File: config.mk
export PLATFORM = ihp-sg13g2
export DESIGN_NAME = alu_postprocess_flat
export DESIGN_NICKNAME = d
export VERILOG_FILES = /design/src/rtl/alu_postprocess_pkg.sv /design/src/rtl/alu_postprocess_if.sv /design/src/rtl/alu_postprocess_flags.sv /design/src/rtl/alu_postprocess.sv /design/src/flat_wrapper.sv
export SDC_FILE = /design/constraint.sdc
export NUM_CORES = 1
export LEC_CHECK = 0
export BUFFER_PORTS_ARGS = -buffer_cell sg13g2_buf_4
export CORE_AREA = 25 25 88 91
export CTS_CLUSTER_DIAMETER = 60
export DETAILED_ROUTE_END_ITERATION = 16
export DIE_AREA = 0 0 113 116
export PLACE_DENSITY = 0.71
export SYNTH_ARGS = -nofsm -noshare
export SYNTH_HDL_FRONTEND = slang
export SYNTH_SLANG_ARGS = --single-unit
File: constraint.sdc
create_clock -name clk -period 0.9 [get_ports clk]
set_input_delay 0.135 -clock clk [delete_from_list [all_inputs] [get_ports clk]]
set_output_delay 0.135 -clock clk [all_outputs]
set_load 0.01 [all_outputs]
File: src/rtl/alu_postprocess_pkg.sv
`default_nettype none
// +------------------------------------------------------------------+
// | Module  : alu_postprocess_pkg                                    |
// | Desc    : Shared constants, opcodes and FIFO entry layout for    |
// |           the ALU output stage.                                  |
// | Rev     : 1.0 - initial release                                  |
// +------------------------------------------------------------------+
package alu_postprocess_pkg;

  // Datapath width; bit WIDTH-1 is the sign bit for every flag rule.
  localparam int WIDTH = 4;

  // Opcodes shared with the operand preprocessor.
  localparam logic [2:0] OP_PASS_A = 3'b000;
  localparam logic [2:0] OP_NEG_A  = 3'b001;
  localparam logic [2:0] OP_ADD    = 3'b010;
  localparam logic [2:0] OP_NOT_A  = 3'b100;

  // Result FIFO depth.
  localparam int DEPTH = 2;

  // One buffered result: {S, Z, N, C, V, Err}.
  typedef struct packed {
    logic [WIDTH-1:0] s;
    logic             z;
    logic             n;
    logic             c;
    logic             v;
    logic             err;
  } entry_t;

  // Any opcode outside the four defined ones is reserved.
  function automatic logic is_reserved(input logic [2:0] op);
    return !((op == OP_PASS_A) || (op == OP_NEG_A) ||
             (op == OP_ADD)    || (op == OP_NOT_A));
  endfunction

  // Only the adder-based operations report carry and overflow.
  function automatic logic is_arith(input logic [2:0] op);
    return (op == OP_NEG_A) || (op == OP_ADD);
  endfunction

endpackage
`default_nettype wire

File: src/rtl/alu_postprocess_if.sv
`default_nettype none
// +------------------------------------------------------------------+
// | Module  : alu_postprocess_if                                     |
// | Desc    : Input and output handshake bundle of the ALU output    |
// |           stage.                                                 |
// | Rev     : 1.0 - initial release                                  |
// +------------------------------------------------------------------+
interface alu_postprocess_if;
  import alu_postprocess_pkg::*;

  // Producer side
  logic [WIDTH-1:0] R;
  logic             Cout;
  logic             AMsb;
  logic             BMsb;
  logic [2:0]       Op;
  logic             in_valid;
  logic             in_ready;

  // Consumer side
  logic [WIDTH-1:0] S;
  logic             Z;
  logic             N;
  logic             C;
  logic             V;
  logic             Err;
  logic             out_valid;
  logic             out_ready;

  // Environment that drives operands and consumes results.
  modport master (
    output R, Cout, AMsb, BMsb, Op, in_valid, out_ready,
    input  in_ready, S, Z, N, C, V, Err, out_valid
  );

  // The output stage itself.
  modport slave (
    input  R, Cout, AMsb, BMsb, Op, in_valid, out_ready,
    output in_ready, S, Z, N, C, V, Err, out_valid
  );

endinterface
`default_nettype wire

File: src/rtl/alu_postprocess_flags.sv
`default_nettype none
// +------------------------------------------------------------------+
// | Module  : alu_flags                                              |
// | Desc    : Combinational result/flag generation for one adder     |
// |           result, producing a complete FIFO entry.               |
// | Rev     : 1.0 - initial release                                  |
// +------------------------------------------------------------------+
module alu_flags
  import alu_postprocess_pkg::*;
(
  input  logic [WIDTH-1:0] r_i,
  input  logic             cout_i,
  input  logic             amsb_i,
  input  logic             bmsb_i,
  input  logic [2:0]       op_i,
  output entry_t           entry_o
);

  // Reserved opcodes yield a zero result tagged with Err; valid opcodes
  // pass R through and derive carry/overflow only for adder operations.
  always_comb begin
    entry_o = '0;
    if (is_reserved(op_i)) begin
      entry_o.z   = 1'b1;
      entry_o.err = 1'b1;
    end else begin
      entry_o.s = r_i;
      entry_o.z = (r_i == '0);
      entry_o.n = r_i[WIDTH-1];
      if (is_arith(op_i)) begin
        entry_o.c = cout_i;
        entry_o.v = (amsb_i == bmsb_i) && (r_i[WIDTH-1] != amsb_i);
      end
    end
  end

endmodule
`default_nettype wire

File: src/rtl/alu_postprocess.sv
`default_nettype none
// +------------------------------------------------------------------+
// | Module  : alu_postprocess                                        |
// | Desc    : ALU output stage: flag generation, 2-entry result FIFO |
// |           behind valid/ready, sticky overflow with clear.        |
// | Rev     : 1.0 - initial release                                  |
// +------------------------------------------------------------------+
module alu_postprocess
  import alu_postprocess_pkg::*;
(
  input  logic              clk,
  input  logic              rst_n,
  alu_postprocess_if.slave  bus,
  input  logic              clr,
  output logic              ovf_sticky
);

  entry_t     wr_entry;
  entry_t     head;
  entry_t     mem_q [DEPTH];
  logic       wr_ptr_q, wr_ptr_d;
  logic       rd_ptr_q, rd_ptr_d;
  logic [1:0] count_q, count_d;
  logic       sticky_q, sticky_d;
  logic       push;
  logic       pop;

  alu_flags u_flags (
    .r_i     (bus.R),
    .cout_i  (bus.Cout),
    .amsb_i  (bus.AMsb),
    .bmsb_i  (bus.BMsb),
    .op_i    (bus.Op),
    .entry_o (wr_entry)
  );

  // Ready/valid come straight from the count register, so neither side
  // sees a combinational path from the other.
  assign bus.in_ready  = (count_q != 2'(DEPTH));
  assign bus.out_valid = (count_q != 2'd0);
  assign push          = bus.in_valid && bus.in_ready;
  assign pop           = bus.out_valid && bus.out_ready;

  // Head of the FIFO; shows the last-read slot when empty.
  assign head    = mem_q[rd_ptr_q];
  assign bus.S   = head.s;
  assign bus.Z   = head.z;
  assign bus.N   = head.n;
  assign bus.C   = head.c;
  assign bus.V   = head.v;
  assign bus.Err = head.err;

  assign ovf_sticky = sticky_q;

  // Next-state for pointers, occupancy and the sticky overflow bit.
  always_comb begin
    wr_ptr_d = wr_ptr_q;
    rd_ptr_d = rd_ptr_q;
    count_d  = count_q;
    sticky_d = sticky_q;
    if (push) wr_ptr_d = wr_ptr_q + 1'b1;
    if (pop)  rd_ptr_d = rd_ptr_q + 1'b1;
    if (push && !pop)      count_d = count_q + 2'd1;
    else if (pop && !push) count_d = count_q - 2'd1;
    // A new overflow beats a simultaneous clear so no event is lost.
    if (push && wr_entry.v) sticky_d = 1'b1;
    else if (clr)           sticky_d = 1'b0;
  end

  // Control state registers.
  always_ff @(posedge clk or negedge rst_n) begin
    if (!rst_n) begin
      wr_ptr_q <= 1'b0;
      rd_ptr_q <= 1'b0;
      count_q  <= 2'd0;
      sticky_q <= 1'b0;
    end else begin
      wr_ptr_q <= wr_ptr_d;
      rd_ptr_q <= rd_ptr_d;
      count_q  <= count_d;
      sticky_q <= sticky_d;
    end
  end

  // Entry storage, cleared on reset so the idle head reads as zero.
  always_ff @(posedge clk or negedge rst_n) begin
    if (!rst_n) begin
      for (int i = 0; i < DEPTH; i++) mem_q[i] <= '0;
    end else if (push) begin
      mem_q[wr_ptr_q] <= wr_entry;
    end
  end

endmodule
`default_nettype wire

File: src/flat_wrapper.sv
// flat-port wrapper written by rule: the top's interface ports become plain ports
module alu_postprocess_flat import alu_postprocess_pkg::*;
  (clk, rst_n, clr, ovf_sticky, bus_R, bus_Cout, bus_AMsb, bus_BMsb, bus_Op, bus_in_valid, bus_out_ready, bus_in_ready, bus_S, bus_Z, bus_N, bus_C, bus_V, bus_Err, bus_out_valid);
  alu_postprocess_if bus_i ();
  input  logic clk;
  input  logic rst_n;
  input  logic clr;
  output logic ovf_sticky;
  input wire logic [$bits(bus_i.R)-1:0] bus_R;
  input wire logic [$bits(bus_i.Cout)-1:0] bus_Cout;
  input wire logic [$bits(bus_i.AMsb)-1:0] bus_AMsb;
  input wire logic [$bits(bus_i.BMsb)-1:0] bus_BMsb;
  input wire logic [$bits(bus_i.Op)-1:0] bus_Op;
  input wire logic [$bits(bus_i.in_valid)-1:0] bus_in_valid;
  input wire logic [$bits(bus_i.out_ready)-1:0] bus_out_ready;
  output wire logic [$bits(bus_i.in_ready)-1:0] bus_in_ready;
  output wire logic [$bits(bus_i.S)-1:0] bus_S;
  output wire logic [$bits(bus_i.Z)-1:0] bus_Z;
  output wire logic [$bits(bus_i.N)-1:0] bus_N;
  output wire logic [$bits(bus_i.C)-1:0] bus_C;
  output wire logic [$bits(bus_i.V)-1:0] bus_V;
  output wire logic [$bits(bus_i.Err)-1:0] bus_Err;
  output wire logic [$bits(bus_i.out_valid)-1:0] bus_out_valid;
  assign bus_i.R = bus_R;
  assign bus_i.Cout = bus_Cout;
  assign bus_i.AMsb = bus_AMsb;
  assign bus_i.BMsb = bus_BMsb;
  assign bus_i.Op = bus_Op;
  assign bus_i.in_valid = bus_in_valid;
  assign bus_i.out_ready = bus_out_ready;
  assign bus_in_ready = bus_i.in_ready;
  assign bus_S = bus_i.S;
  assign bus_Z = bus_i.Z;
  assign bus_N = bus_i.N;
  assign bus_C = bus_i.C;
  assign bus_V = bus_i.V;
  assign bus_Err = bus_i.Err;
  assign bus_out_valid = bus_i.out_valid;
  alu_postprocess u_core (.clk(clk), .rst_n(rst_n), .bus(bus_i), .clr(clr), .ovf_sticky(ovf_sticky));
endmodule
File: ihp-sg13g2_excerpts/config.mk
# Excerpt of ihp-sg13g2/config.mk
# A value set with ?= is a default, which the design's own settings replace.
export DONT_USE_CELLS += \
sg13g2_lgcp_1 \
sg13g2_sighold \
sg13g2_slgcp_1 \
sg13g2_dfrbp_2
export IO_PLACER_V ?= Metal2
export IO_PLACER_H ?= Metal3
export MIN_ROUTING_LAYER    ?= Metal2
export MAX_ROUTING_LAYER    ?= Metal5
File: ihp-sg13g2_excerpts/tech.lef
# Excerpt of ihp-sg13g2/lef/sg13g2_tech.lef
LAYER Metal1
  TYPE ROUTING ;
  DIRECTION HORIZONTAL ;
  PITCH 0.42 ;
  WIDTH 0.16 ;
END Metal1
LAYER Metal2
  TYPE ROUTING ;
  DIRECTION VERTICAL ;
  PITCH 0.48 ;
  WIDTH 0.20 ;
END Metal2
LAYER Metal3
  TYPE ROUTING ;
  DIRECTION HORIZONTAL ;
  PITCH 0.42 ;
  WIDTH 0.20 ;
END Metal3
LAYER Metal4
  TYPE ROUTING ;
  DIRECTION VERTICAL ;
  PITCH 0.48 ;
  WIDTH 0.20 ;
END Metal4
LAYER Metal5
  TYPE ROUTING ;
  DIRECTION HORIZONTAL ;
  PITCH 0.42 ;
  WIDTH 0.20 ;
END Metal5
# Excerpt of ihp-sg13g2/lef/sg13g2_stdcell.lef
SITE CoreSite
  CLASS CORE ;
  SIZE 0.48 BY 3.78 ;
END CoreSite
File: ihp-sg13g2_excerpts/setRC.tcl
# Excerpt of ihp-sg13g2/setRC.tcl
# Resistance in kohm and capacitance in pF, per um of wire. Final timing uses extracted values instead.
set_layer_rc -layer Metal2 -resistance 2.53519E-03 -capacitance 1.69121E-04
set_layer_rc -layer Metal3 -resistance 1.54329E-03 -capacitance 1.82832E-04
set_layer_rc -layer Metal4 -resistance 6.31424E-04 -capacitance 1.66454E-04
set_layer_rc -layer Metal5 -resistance 6.84051E-04 -capacitance 8.57431E-05
set_wire_rc -signal -resistance 2.07259E-03 -capacitance 1.73072E-04
set_wire_rc -clock -resistance 2.48603E-03 -capacitance 1.44812E-04
File: ihp-sg13g2_excerpts/cells.lib
/* An excerpt, not the whole library; the values are those that the flow read. It holds, for a
   selection of cell families, the type with the most total area after synthesis of run 1. It also
   covers part of the worst setup path after layout of run 1. Some of that path's arcs have their
   delay table, in full. The other tables are samples, cut to their first index points. Everything
   else is left out. */
/* ihp-sg13g2/lib/sg13g2_stdcell_typ_1p20V_25C.lib */
library (sg13g2_stdcell_typ_1p20V_25C) {
  delay_model : table_lookup;
  capacitive_load_unit (1,pf);
  leakage_power_unit : "1pW";
  time_unit : "1ns";
  voltage_unit : "1V";
  nom_temperature : 25;
  nom_voltage : 1.2;
  operating_conditions (sg13g2_stdcell_typ_1p20V_25C) {
    process : 1;
    temperature : 25;
    voltage : 1.2;
  }
  power_lut_template (POWER_7x7ds1) {
    variable_1 : input_transition_time;
    variable_2 : total_output_net_capacitance;
  }
  lu_table_template (TIMING_DELAY_7x7ds1) {
    variable_1 : input_net_transition;
    variable_2 : total_output_net_capacitance;
  }
  power_lut_template (passive_POWER_7x1ds1) {
    variable_1 : input_transition_time;
  }
  cell (sg13g2_buf_8) {
    area : 23.5872;
    pin (X) {
      direction : "output";
      function : "A";
      timing () {
        related_pin : "A";
        timing_sense : positive_unate;
        timing_type : combinational;
        cell_rise (TIMING_DELAY_7x7ds1) {
          index_1 ("0.0186, 0.0966, 0.174, 0.3294, 0.6408, 1.263, 2.5074");
          index_2 ("0.001, 0.1872, 0.312, 0.5184, 0.864, 1.44, 2.4");
          values ( \
            "0.0558704, 0.128711, 0.172578, 0.244419, 0.365035, 0.565099, 0.898737", \
            "0.0936785, 0.167695, 0.211413, 0.283443, 0.403843, 0.604508, 0.938082", \
            "0.118276, 0.194256, 0.23788, 0.309986, 0.430223, 0.630608, 0.964049", \
            "0.153844, 0.234287, 0.277558, 0.348997, 0.468887, 0.668695, 1.00243", \
            "0.202884, 0.292883, 0.335451, 0.406911, 0.526009, 0.725633, 1.05896", \
            "0.269509, 0.377137, 0.419155, 0.489546, 0.608051, 0.806617, 1.13888", \
            "0.359444, 0.487487, 0.536873, 0.606497, 0.725066, 0.923544, 1.25452" \
          );
        }
      }
    }
    pin (A) {
      direction : "input";
      capacitance : 0.00856578;
    }
  }
  cell (sg13g2_dfrbpq_1) {
    area : 48.9888;
    cell_leakage_power : 510.516;
    pin (Q) {
      direction : "output";
      function : "IQ";
    }
    pin (CLK) {
      direction : "input";
      capacitance : 0.00276968;
      internal_power () {
        rise_power (passive_POWER_7x1ds1) {
          index_1 ("0.0186, 0.0966, 0.174");
          values ( \
            "0.0110468, 0.0106605, 0.0106869" \
          );
        }
      }
    }
    pin (D) {
      direction : "input";
      capacitance : 0.00141962;
    }
    pin (RESET_B) {
      direction : "input";
      capacitance : 0.00508666;
    }
    ff (IQ,IQN) {
      clear : "RESET_B'";
      clocked_on : "CLK";
      next_state : "D";
    }
  }
  cell (sg13g2_dfrbpq_2) {
    area : 50.8032;
    pin (Q) {
      direction : "output";
      function : "IQ";
      timing () {
        related_pin : "CLK";
        timing_sense : non_unate;
        timing_type : rising_edge;
        cell_rise (TIMING_DELAY_7x7ds1) {
          index_1 ("0.0186, 0.0966, 0.174, 0.3294, 0.6408, 1.263, 2.5074");
          index_2 ("0.001, 0.0468, 0.078, 0.1296, 0.216, 0.36, 0.6");
          values ( \
            "0.167479, 0.239245, 0.282804, 0.354412, 0.474129, 0.673521, 1.006", \
            "0.205028, 0.276785, 0.320311, 0.392013, 0.511729, 0.711206, 1.04357", \
            "0.230715, 0.302456, 0.345941, 0.417511, 0.537241, 0.736556, 1.0695", \
            "0.269105, 0.340814, 0.384362, 0.455974, 0.575667, 0.774967, 1.10725", \
            "0.3243, 0.396061, 0.439583, 0.511148, 0.630938, 0.830225, 1.16242", \
            "0.400433, 0.47233, 0.515871, 0.587529, 0.707205, 0.906748, 1.23883", \
            "0.502744, 0.575123, 0.618683, 0.690349, 0.810033, 1.00941, 1.34157" \
          );
        }
      }
    }
    pin (CLK) {
      direction : "input";
      capacitance : 0.00277906;
    }
    pin (D) {
      direction : "input";
      capacitance : 0.00142328;
    }
    pin (RESET_B) {
      direction : "input";
      capacitance : 0.00513072;
    }
    ff (IQ,IQN) {
      clear : "RESET_B'";
      clocked_on : "CLK";
      next_state : "D";
    }
  }
  cell (sg13g2_mux2_1) {
    area : 18.144;
    cell_leakage_power : 246.339;
    pin (X) {
      direction : "output";
      function : "(!S*A0)+(S*A1)";
      internal_power () {
        related_pin : "S";
        rise_power (POWER_7x7ds1) {
          index_1 ("0.0186, 0.0966, 0.174");
          index_2 ("0.001, 0.0234, 0.039");
          values ( \
            "0.00907677, 0.00945737, 0.00948487", \
            "0.00898543, 0.00934673, 0.00940513", \
            "0.00895423, 0.00924473, 0.00930633" \
          );
        }
      }
    }
    pin (A0) {
      direction : "input";
      capacitance : 0.00278055;
    }
    pin (A1) {
      direction : "input";
      capacitance : 0.00288461;
    }
    pin (S) {
      direction : "input";
      capacitance : 0.00505031;
    }
  }
  cell (sg13g2_o21ai_1) {
    area : 9.072;
    cell_leakage_power : 126.64;
    pin (Y) {
      direction : "output";
      function : "!((A1+A2)*B1)";
    }
    pin (A1) {
      direction : "input";
      capacitance : 0.00337155;
    }
    pin (A2) {
      direction : "input";
      capacitance : 0.0033406;
    }
    pin (B1) {
      direction : "input";
      capacitance : 0.00320963;
    }
  }
}
Word-level counts from Yosys, hierarchy flattened --
Index checks and enable logic that the tools add are counted.
Storage, ports and cells: memories kept 0, bits in writable memories 0, ROM bits 0, register bits 23, latch bits 0, output and inout port bits 12
Operators by class: divide/modulo/power cells 0, bitwise logic cells 2, shifts and indexed selects 0, mux-type cells 15, multipliers 0, reductions and logical operators 18, magnitude comparators 3, add/subtract/negate cells 4, eq/ne operators 6
Operators with widths (number):
- 9-bit 2-to-1 mux | 4
- 18-bit bitwise mux | 1
- 9-bit demux with 1-bit select | 1
- 1-bit logical AND | 7
- 2-bit 2-to-1 mux | 3
- 2-bit nonzero test | 3
- 2-bit greater-or-equal comparator (second input constant) | 2
- 4-bit zero test | 1
- 1-bit logical OR | 4
- 1-bit 2-to-1 mux | 4
- 4-bit 2-to-1 mux | 1
- 1-bit inverter with 2-bit output | 2
- 3-bit by 1-bit equality test with 1-bit output (second input constant) | 1
- 3-bit by 2-bit equality test with 1-bit output (second input constant) | 1
- 3-bit equality test (second input constant) | 1
- 3-bit zero test | 1
- 3-bit 2-to-1 mux | 1
- 1-bit adder (second input constant) | 2
- 2-bit by 1-bit adder with 2-bit output (second input constant) | 1
- 1-bit zero test | 2
- 2-bit by 1-bit less-than comparator with 1-bit output (second input constant) | 1
- 2-bit inequality test (second input constant) | 1
- 2-bit by 1-bit subtractor with 2-bit output (second input constant) | 1
- 1-bit equality test | 1
- 1-bit inequality test | 1

Logic depth before layout (Yosys ltp) --
Gate-level depths: netlist of run 1.
word-level depth 7, gate-level depth with buffers 4, depth with buffers taken out 4

Cells and area by module --
Synthesis of run 1 repeated with hierarchy kept, for this count alone.
Unflattened totals: cells, all modules 93, area, all modules 2030.3 sq um
By module, submodules not included:
- alu_postprocess | area each 1868.8 sq um, times used 1, cells each 76, sequential area each 1126.7 sq um
- alu_flags | area each 161.4 sq um, times used 1, cells each 17, sequential area each 0.0 sq um

Worst setup path after synthesis of run 1 --
Ideal clock, no wire load.
kind reg2reg, start point register u_core.count_q[1], end point register u_core.mem_q[4] (netlist bit), stages on the path, launching flop included 5, slack 97 ps, clock period less this slack 803 ps, arrival time 681 ps, required time 778 ps, cell sequence dfrbpq_1 nor2b_2 inv_4 nand2_2 mux2_1
On the way: longest elaborated chain between the ends 2
RTL lines:
- from (decl) | line alu_postprocess.sv:23 | logic [1:0] count_q, count_d;
- from (signal assigned) | line alu_postprocess.sv:80 | count_q <= count_d;
- 2-bit inequality test | line alu_postprocess.sv:39 | assign bus.in_ready = (count_q != 2'(DEPTH));
- named net bus_in_ready | line flat_wrapper.sv:16 | output wire logic [$bits(bus_i.in_ready)-1:0] bus_in_ready;
- 1-bit logical AND | line alu_postprocess.sv:41 | assign push = bus.in_valid && bus.in_ready;
- to (signal, indexed assignment) | line alu_postprocess.sv:90 | mem_q[wr_ptr_q] <= wr_entry;
- to (decl) | line alu_postprocess.sv:20 | entry_t mem_q [DEPTH];
The timed path passes the listed nets, and every way through them passes these cells. A chain may end at the register's enable or synchronous reset.

Final worst setup path of run 1 --
start point register u_core.rd_ptr_q, end point output port bus_N
On the way: longest elaborated chain between the ends 4
RTL lines:
- from (decl) | line alu_postprocess.sv:22 | logic rd_ptr_q, rd_ptr_d;
- from (signal assigned) | line alu_postprocess.sv:79 | rd_ptr_q <= rd_ptr_d;
- 1-bit inverter with 2-bit output (not written as such) | line alu_postprocess.sv:45 | assign head = mem_q[rd_ptr_q];
- 9-bit 2-to-1 mux (not written as such) (3 in a row) | line alu_postprocess.sv:45
- to (decl) | line flat_wrapper.sv:19 | output wire logic [$bits(bus_i.N)-1:0] bus_N;
No other way between the ends. The select of a mux whose other input is x is not followed.

Cells and area after synthesis of run 1, for the excerpt's cell types --
Instances and area:
- dfrbpq_1 | number 21, area of all instances 1028.8 sq um
- mux2_1 | number 22, area of all instances 399.2 sq um
- o21ai_1 | number 8, area of all instances 72.6 sq um
- buf_8 | number 1, area of all instances 23.6 sq um
- other types (21) | number 41, area of all instances 413.6 sq um
- total | number 93, area of all instances 1937.7 sq um

Slew, load and delay along the final worst setup path of run 1 --
With extracted wires. A load is pins plus wire; the timer also models wire resistance, so a delay can differ from the table's value at that load.
Launch: kind reg2out, launch clock arrival 0.1959 ns
Arcs:
- dfrbpq_2 | pins CLK->Q, edge in and out rise->rise, wire delay to the input 0.0000 ns, input transition 0.0621 ns, load capacitance 0.0152 pF, cell delay 0.2105 ns, arrival at the output 0.4064 ns
- buf_8 | pins A->X, edge in and out rise->rise, wire delay to the input 0.0003 ns, input transition 0.0439 ns, load capacitance 0.0450 pF, cell delay 0.0851 ns, arrival at the output 0.4918 ns
- mux2_1 | pins S->X, edge in and out rise->fall, wire delay to the input 0.0003 ns, input transition 0.0353 ns, load capacitance 0.0109 pF, cell delay 0.1750 ns, arrival at the output 0.6671 ns
- buf_4 | pins A->X, edge in and out fall->fall, wire delay to the input 0.0002 ns, input transition 0.0566 ns, load capacitance 0.0132 pF, cell delay 0.0891 ns, arrival at the output 0.7564 ns
End of the path: arrival time 0.7567 ns, required time 0.7650 ns, slack 0.0083 ns

==> results of run 1 <==
[through the flow]
step           setup slack [ps]  util, %  hold slack (ps)  area [um2]  power, uW
2_1_floorplan              96.9        -              217        1940       2590
3_5_place_dp               32.0     58.3              287        2340       3120
3_3_place_gp               39.9     58.3              289        2340       3100
6_report                   8.30     61.8              115        2480       3490
4_1_cts                   -9.72     60.3              109        2420       3480
5_1_grt                   -74.7     61.8              101        2480       3680
[path summary, 6_finish.rpt]
kind / start / to / slack [ps] / depth (start not counted)
max: u_core.rd_ptr_q / bus_N / 8 / 3
min: bus_out_ready / u_core.count_q[1] / 110 / 2
max reg2reg: u_core.count_q[1] / u_core.mem_q[4] / 40 / 4
min reg2reg: u_core.mem_q[10] / u_core.mem_q[10] / 300 / 2
max in group asynchronous: rst_n / u_core.mem_q[2] / 530 / 2
min in group asynchronous: rst_n / u_core.count_q[1] / 130 / 1
[where the power goes]
group | switching, uW | total (uW) | internal, uW
Combinational | 435 | 1240 | 806
Clock | 206 | 327 | 121
Sequential | 134 | 1920 | 1780
[layout make-up]
type                    instances  area (um2)  area share (%)
multi-input cells              67         855            34.5
repair buffers                 39         510            20.6
clock inverters                 3        16.3           0.659
flip-flops and latches         21        1030            41.8
clock buffers                   5        45.4            1.83
inverters                       2        16.3           0.659
[cells in the final DEF (no fill, tap or decap), drive strengths merged, types with 3 or more instances in the layout]
master | Yosys | layout
nor2 | 3 | 3
o21ai | 8 | 8
inv | 2 | 5
nand2b | 3 | 3
nand4 | 3 | 3
mux2 | 22 | 22
nor2b | 4 | 4
nand2 | 6 | 6
dfrbpq | 21 | 21
buf | 3 | 44
a21oi | 3 | 3
and3 | 5 | 5
[registers in the layout (all words and copies together), names as in the netlist]
signal             flops
u_core.wr_ptr_q        1
u_core.rd_ptr_q        1
u_core.mem_q          16
u_core.ovf_sticky      1
u_core.count_q         2
[timing repair]
item | 4_1_cts | 5_1_grt
pin swaps | 0 | 1
setup endpoints to repair | 7 | 25
resized for setup | 3 | 3
setup buffers | 1 | 5
[critical path, stage by stage (launching register included)]
cell and delay [ps]:
dfrbpq_2 210, buf_8 90, mux2_1 170, buf_4 90
[cells by family after synthesis]
| family | count (synthesis) | share of synthesized area [%] |
|---|---|---|
| XOR/XNOR | 3 | 2.25 |
| AO/OA/AOI/OAI | 12 | 5.71 |
| AND/OR/NAND/NOR | 30 | 15.5 |
| flip-flops | 21 | 53.1 |
| buffers and inverters | 5 | 2.81 |
| multiplexers | 22 | 20.6 |
[layer usage]
layer	track usage [%]	vias to the layer above	share of wire, %
Metal1	-	430	-
Metal2	10.1	344	58
Metal3	6.69	4	41
Metal4	0	0	0.62
Metal5	0	-	0
==> results.md, run 1 <==
- Die width: 113 um
- Worst Skew: 5.01 ps
- Worst-path fanout max: 6
- Synth warn: 1
- H-tree levels: 2
- Area leader, netlist: dfrbpq_1
- Largest net degree at the start of global routing: 9
- Largest cells by area after synthesis: dfrbpq_1 53%, mux2_1 21%, o21ai_1 3.7%
- Layout Area Growth over Synthesis: 27.8%
- Top-area cell type share of the netlist area: 53.1%
- Final Setup Violations: 0
- Hold_buf cts: 0
- Ant diodes: 0
- Area of the mapped netlist: 1940 um2
- Gpl congestion: 0.504
- Crit Path Category: register to output port
- Final min period: 892 ps
- GRT Residual Overflow: 0
- Worst setup EP type: output port
- WL Metal2: 2160 um
- Clock Tree Root: buf_2
- Final Hold Fails: 0
- Initial Util: 48.3%
- Fin crit share: 99.1%
- CTS clk-pin slew, worst paths: 70 ps
- # IOs: 27
- First-pass DRT Iterations: 4
- Cell variety after synth: 25
- Die height: 116 um
- Vias in the first global route: 848
- Dpl hpwl: 2810 um
- Vias per cell: 5.68
- Total GRT Usage: 4.12%
- Tapcells: 0
- Skew-Pair Late Insertion Delay: 200 ps
- Std cell rows: 17
- Final wirelength: 3710 um
- Setup crit start kind: register
- Layout fillers: 212
- Mapped Cells: 93
- Fin cells: 137
- Clock sinks: 21
- Layout cell share with drive strength beyond 1: 32.1%
- DR DRC count: 0
- DR WL/cell: 27.1 um
- Net count, final: 151
- Status: finished clean
- HP Class: input port to register
- Syn nets: 108
- Syn_area_per_cell: 20.8 um2
- CTS Buffer Depth: 2
- Core area: 4010 um2
- Synth cell count leaders: 22 x mux2_1, 21 x dfrbpq_1, 8 x o21ai_1
- IR drop worst, VDD: 10900 uV
- Port Buffer Count: 26
- Slew @ Worst Pin: 239 ps
- #FFs+latches synth: 21
- PwrDens: 1410 nW/um2
- Initial antenna violation count: 0
- MaxCap Viol Count: 0
- TritonCTS Buffers: 5
- Global-route wire length before repair: 5700 um
- Metal4 WL post-DR: 23 um
- Fmax: 1120 MHz
- Most frequent cell after synthesis: mux2_1
- Sequential area share after synthesis: 53.1%
- DR vias: 778
- CTS tree: built
- Synth Flop Type: dfrbpq_1
- Max-fanout violation count: 0
- RSZ-0062 raised after global routing: true
- DRT antenna net count: 0
- Arrival time worst endpoint: 760 ps
- Metal3 wire length: 1530 um
- CP required: 760 ps
- DIE AREA: 13100 um2
- DRT iter0 DRCs: 43
- Leak: 0.113 uW
- DP Cell Count: 123
- Max-slew violations: 0
- Setup TNS: 0 ps
- Worst rel slew slack: 90.5%
No activity file was read; power rests on OpenSTA's default activity.
==> inputs of run 2 (changes only) <==
CORE_AREA = not set   (was 25 25 88 91)
CORE_MARGIN = 25   (was not set)
CORE_UTILIZATION = 35   (was not set)
DIE_AREA = not set   (was 0 0 113 116)
PLACE_DENSITY = 0.52   (was 0.71)
==> results.md, run 2 (same netlist as run 1, synthesis figures left out) <==
- HP Class: input port to register
- Fin crit share: 98.9%
- TritonCTS Buffers: 5
- Hold_sp: bus_out_ready
- Slew @ Worst Pin: 260 ps
- RR Endpoint: u_core.mem_q[15]
- Port Buffer Count: 26
- Status: finished clean
- Vias per cell: 5.71
- Skew-Pair Late Insertion Delay: 190 ps
- Flop pwr share: 53.5%
- Hold Path Cell Cnt: 2
- DRT iter0 DRCs: 21
- DRT antenna net count: 0
- Clk network pwr share: 11.7%
- WL Metal2: 2300 um
- H-tree levels: 2
- Worst rel slew slack: 89.6%
- DR WL/cell: 27.6 um
- CTS tree: built
- Vias in the first global route: 849
- Metal4 WL post-DR: 41 um
- First-pass DRT Iterations: 4
- Most common cell after layout, fill and taps aside: buf_4
- Fmax: 1120 MHz
- Net Switching: 780 uW
- Metal3 usage: 4.96%
- Max reg flops: 16
- Final wirelength: 3760 um
- Reg2Reg Depth: 5
- Gpl congestion: 0.473
- Tapcells: 0
- Worst Setup SP: u_core.rd_ptr_q
- Hold Path Sink: u_core.count_q[1]
- Final min period: 890 ps
- Clock sinks: 21
- DR DRC count: 0
- DP Cell Count: 124
- CTS clk-pin slew, worst paths: 40 ps
- PwrDens: 1440 nW/um2
- DIE AREA: 15500 um2
- Std cell rows: 19
- Global-route wire length before repair: 5840 um
- Hold_buf cts: 0
- Int Power: 2810 uW
- Fin cells: 136
- Metal2 GRT Util: 9.80%
- RSZ-0062 raised after global routing: true
- Busiest grt layer: Metal2
- DR vias: 777
- FF-to-FF Start: u_core.count_q[1]
- GRT Residual Overflow: 0
- Initial Util: 36.5%
- Dpl hpwl: 2960 um
- Worst Skew: 5.47 ps
- IR drop worst, VDD: 25900 uV
- Initial antenna violation count: 0
- Metal3 wire length: 1420 um
- Layout cell share with drive strength beyond 1: 31.6%
- Worst setup EP type: output port
- Clock Tree Root: buf_4
- Die width: 124 um
- Setup crit start kind: register
- CP required: 760 ps
- Arrival time worst endpoint: 760 ps
- Final Setup Violations: 0
- DP Worst Slack: 49.8 ps
- Comb pwr share: 34.7%
- Net count, final: 150
- Final Hold Fails: 0
- Largest regs: u_core.mem_q (16), u_core.count_q (2)
- Max-fanout violation count: 0
- Internal reg-to-reg setup slack: 70 ps
- # IOs: 27
- Commonest non-fill, non-tap cells in the layout: 31 x buf_4, 22 x mux2_1, 20 x dfrbpq_1, 8 x o21ai_1, 6 x buf_1
- Total GRT Usage: 3.55%
- Crit Path Category: register to output port
- Sw Share: 21.8%
- Core area: 5310 um2
- Die height: 124 um
- Leak: 0.191 uW
- Worst-path fanout max: 7
- Ant diodes: 0
- Largest Register: u_core.mem_q
- Worst setup margin: 9.65 ps
- Global routing usage on Metal4: 0%
- MaxCap Viol Count: 0
- Largest net degree at the start of global routing: 9
- Max-slew violations: 0
- CTS Buffer Depth: 2
- Layout Area Growth over Synthesis: 28.7%
==> run 2: power groups by stage <==
| stage | Sequential [uW] | Clock (uW) | Combinational [uW] |
|---|---|---|---|
| global route | 1960 | 469 | 1360 |
| global placement | 1940 | 0 | 1230 |
| CTS | 1930 | 432 | 1270 |
| detailed placement | 1950 | 0 | 1230 |
| finish | 1920 | 421 | 1250 |
| floorplan | 1890 | 0 | 697 |
==> run 2: metrics by stage <==
step / total power (uW) / hold slack, ps / TNS, ps / area (um2) / util, %
floorplan: 2590 / 217 / 0 / 1940 / -
global placement: 3170 / 287 / 0 / 2370 / 44.7
detailed placement: 3180 / 291 / 0 / 2370 / 44.7
CTS: 3630 / 118 / 0 / 2470 / 46.5
global route: 3790 / 123 / -105 / 2490 / 47.0
finish: 3590 / 120 / 0 / 2490 / 47.0
==> run 2: final cells by class <==
cell class              count  area [um2]
clock buffers               5        72.6
clock inverters             3        16.3
fillers                   322        2810
inverters                   2        16.3
multi-input cells          67         855
flip-flops and latches     21        1030
repair buffers             38         504
==> run 2: layer usage <==
layer   vias up  part of all wire (%)
Metal1      432                     -
Metal2      331                    61
Metal3       14                    38
Metal4        0                   1.1
Metal5        -                     0
==> run 2: worst max-delay path by stage <==
stage               depth (start not counted)               to  slack, ps
finish                                      3            bus_N         10
global route                                3            bus_N        -40
CTS                                         3            bus_N          1
detailed placement                          4  u_core.mem_q[2]         50
global placement                            4  u_core.mem_q[2]         60
floorplan                                   4  u_core.mem_q[4]        100
==> run 2: timing repair <==
action	CTS	global route
setup buffers	1	3
gates cloned	0	0
setup endpoints to repair	8	9
resized for setup	1	1
==> run 2: critical path: stages (launching register included) <==
cell and delay, ps:
dfrbpq_2 200, buf_8 90, mux2_1 190, buf_4 100
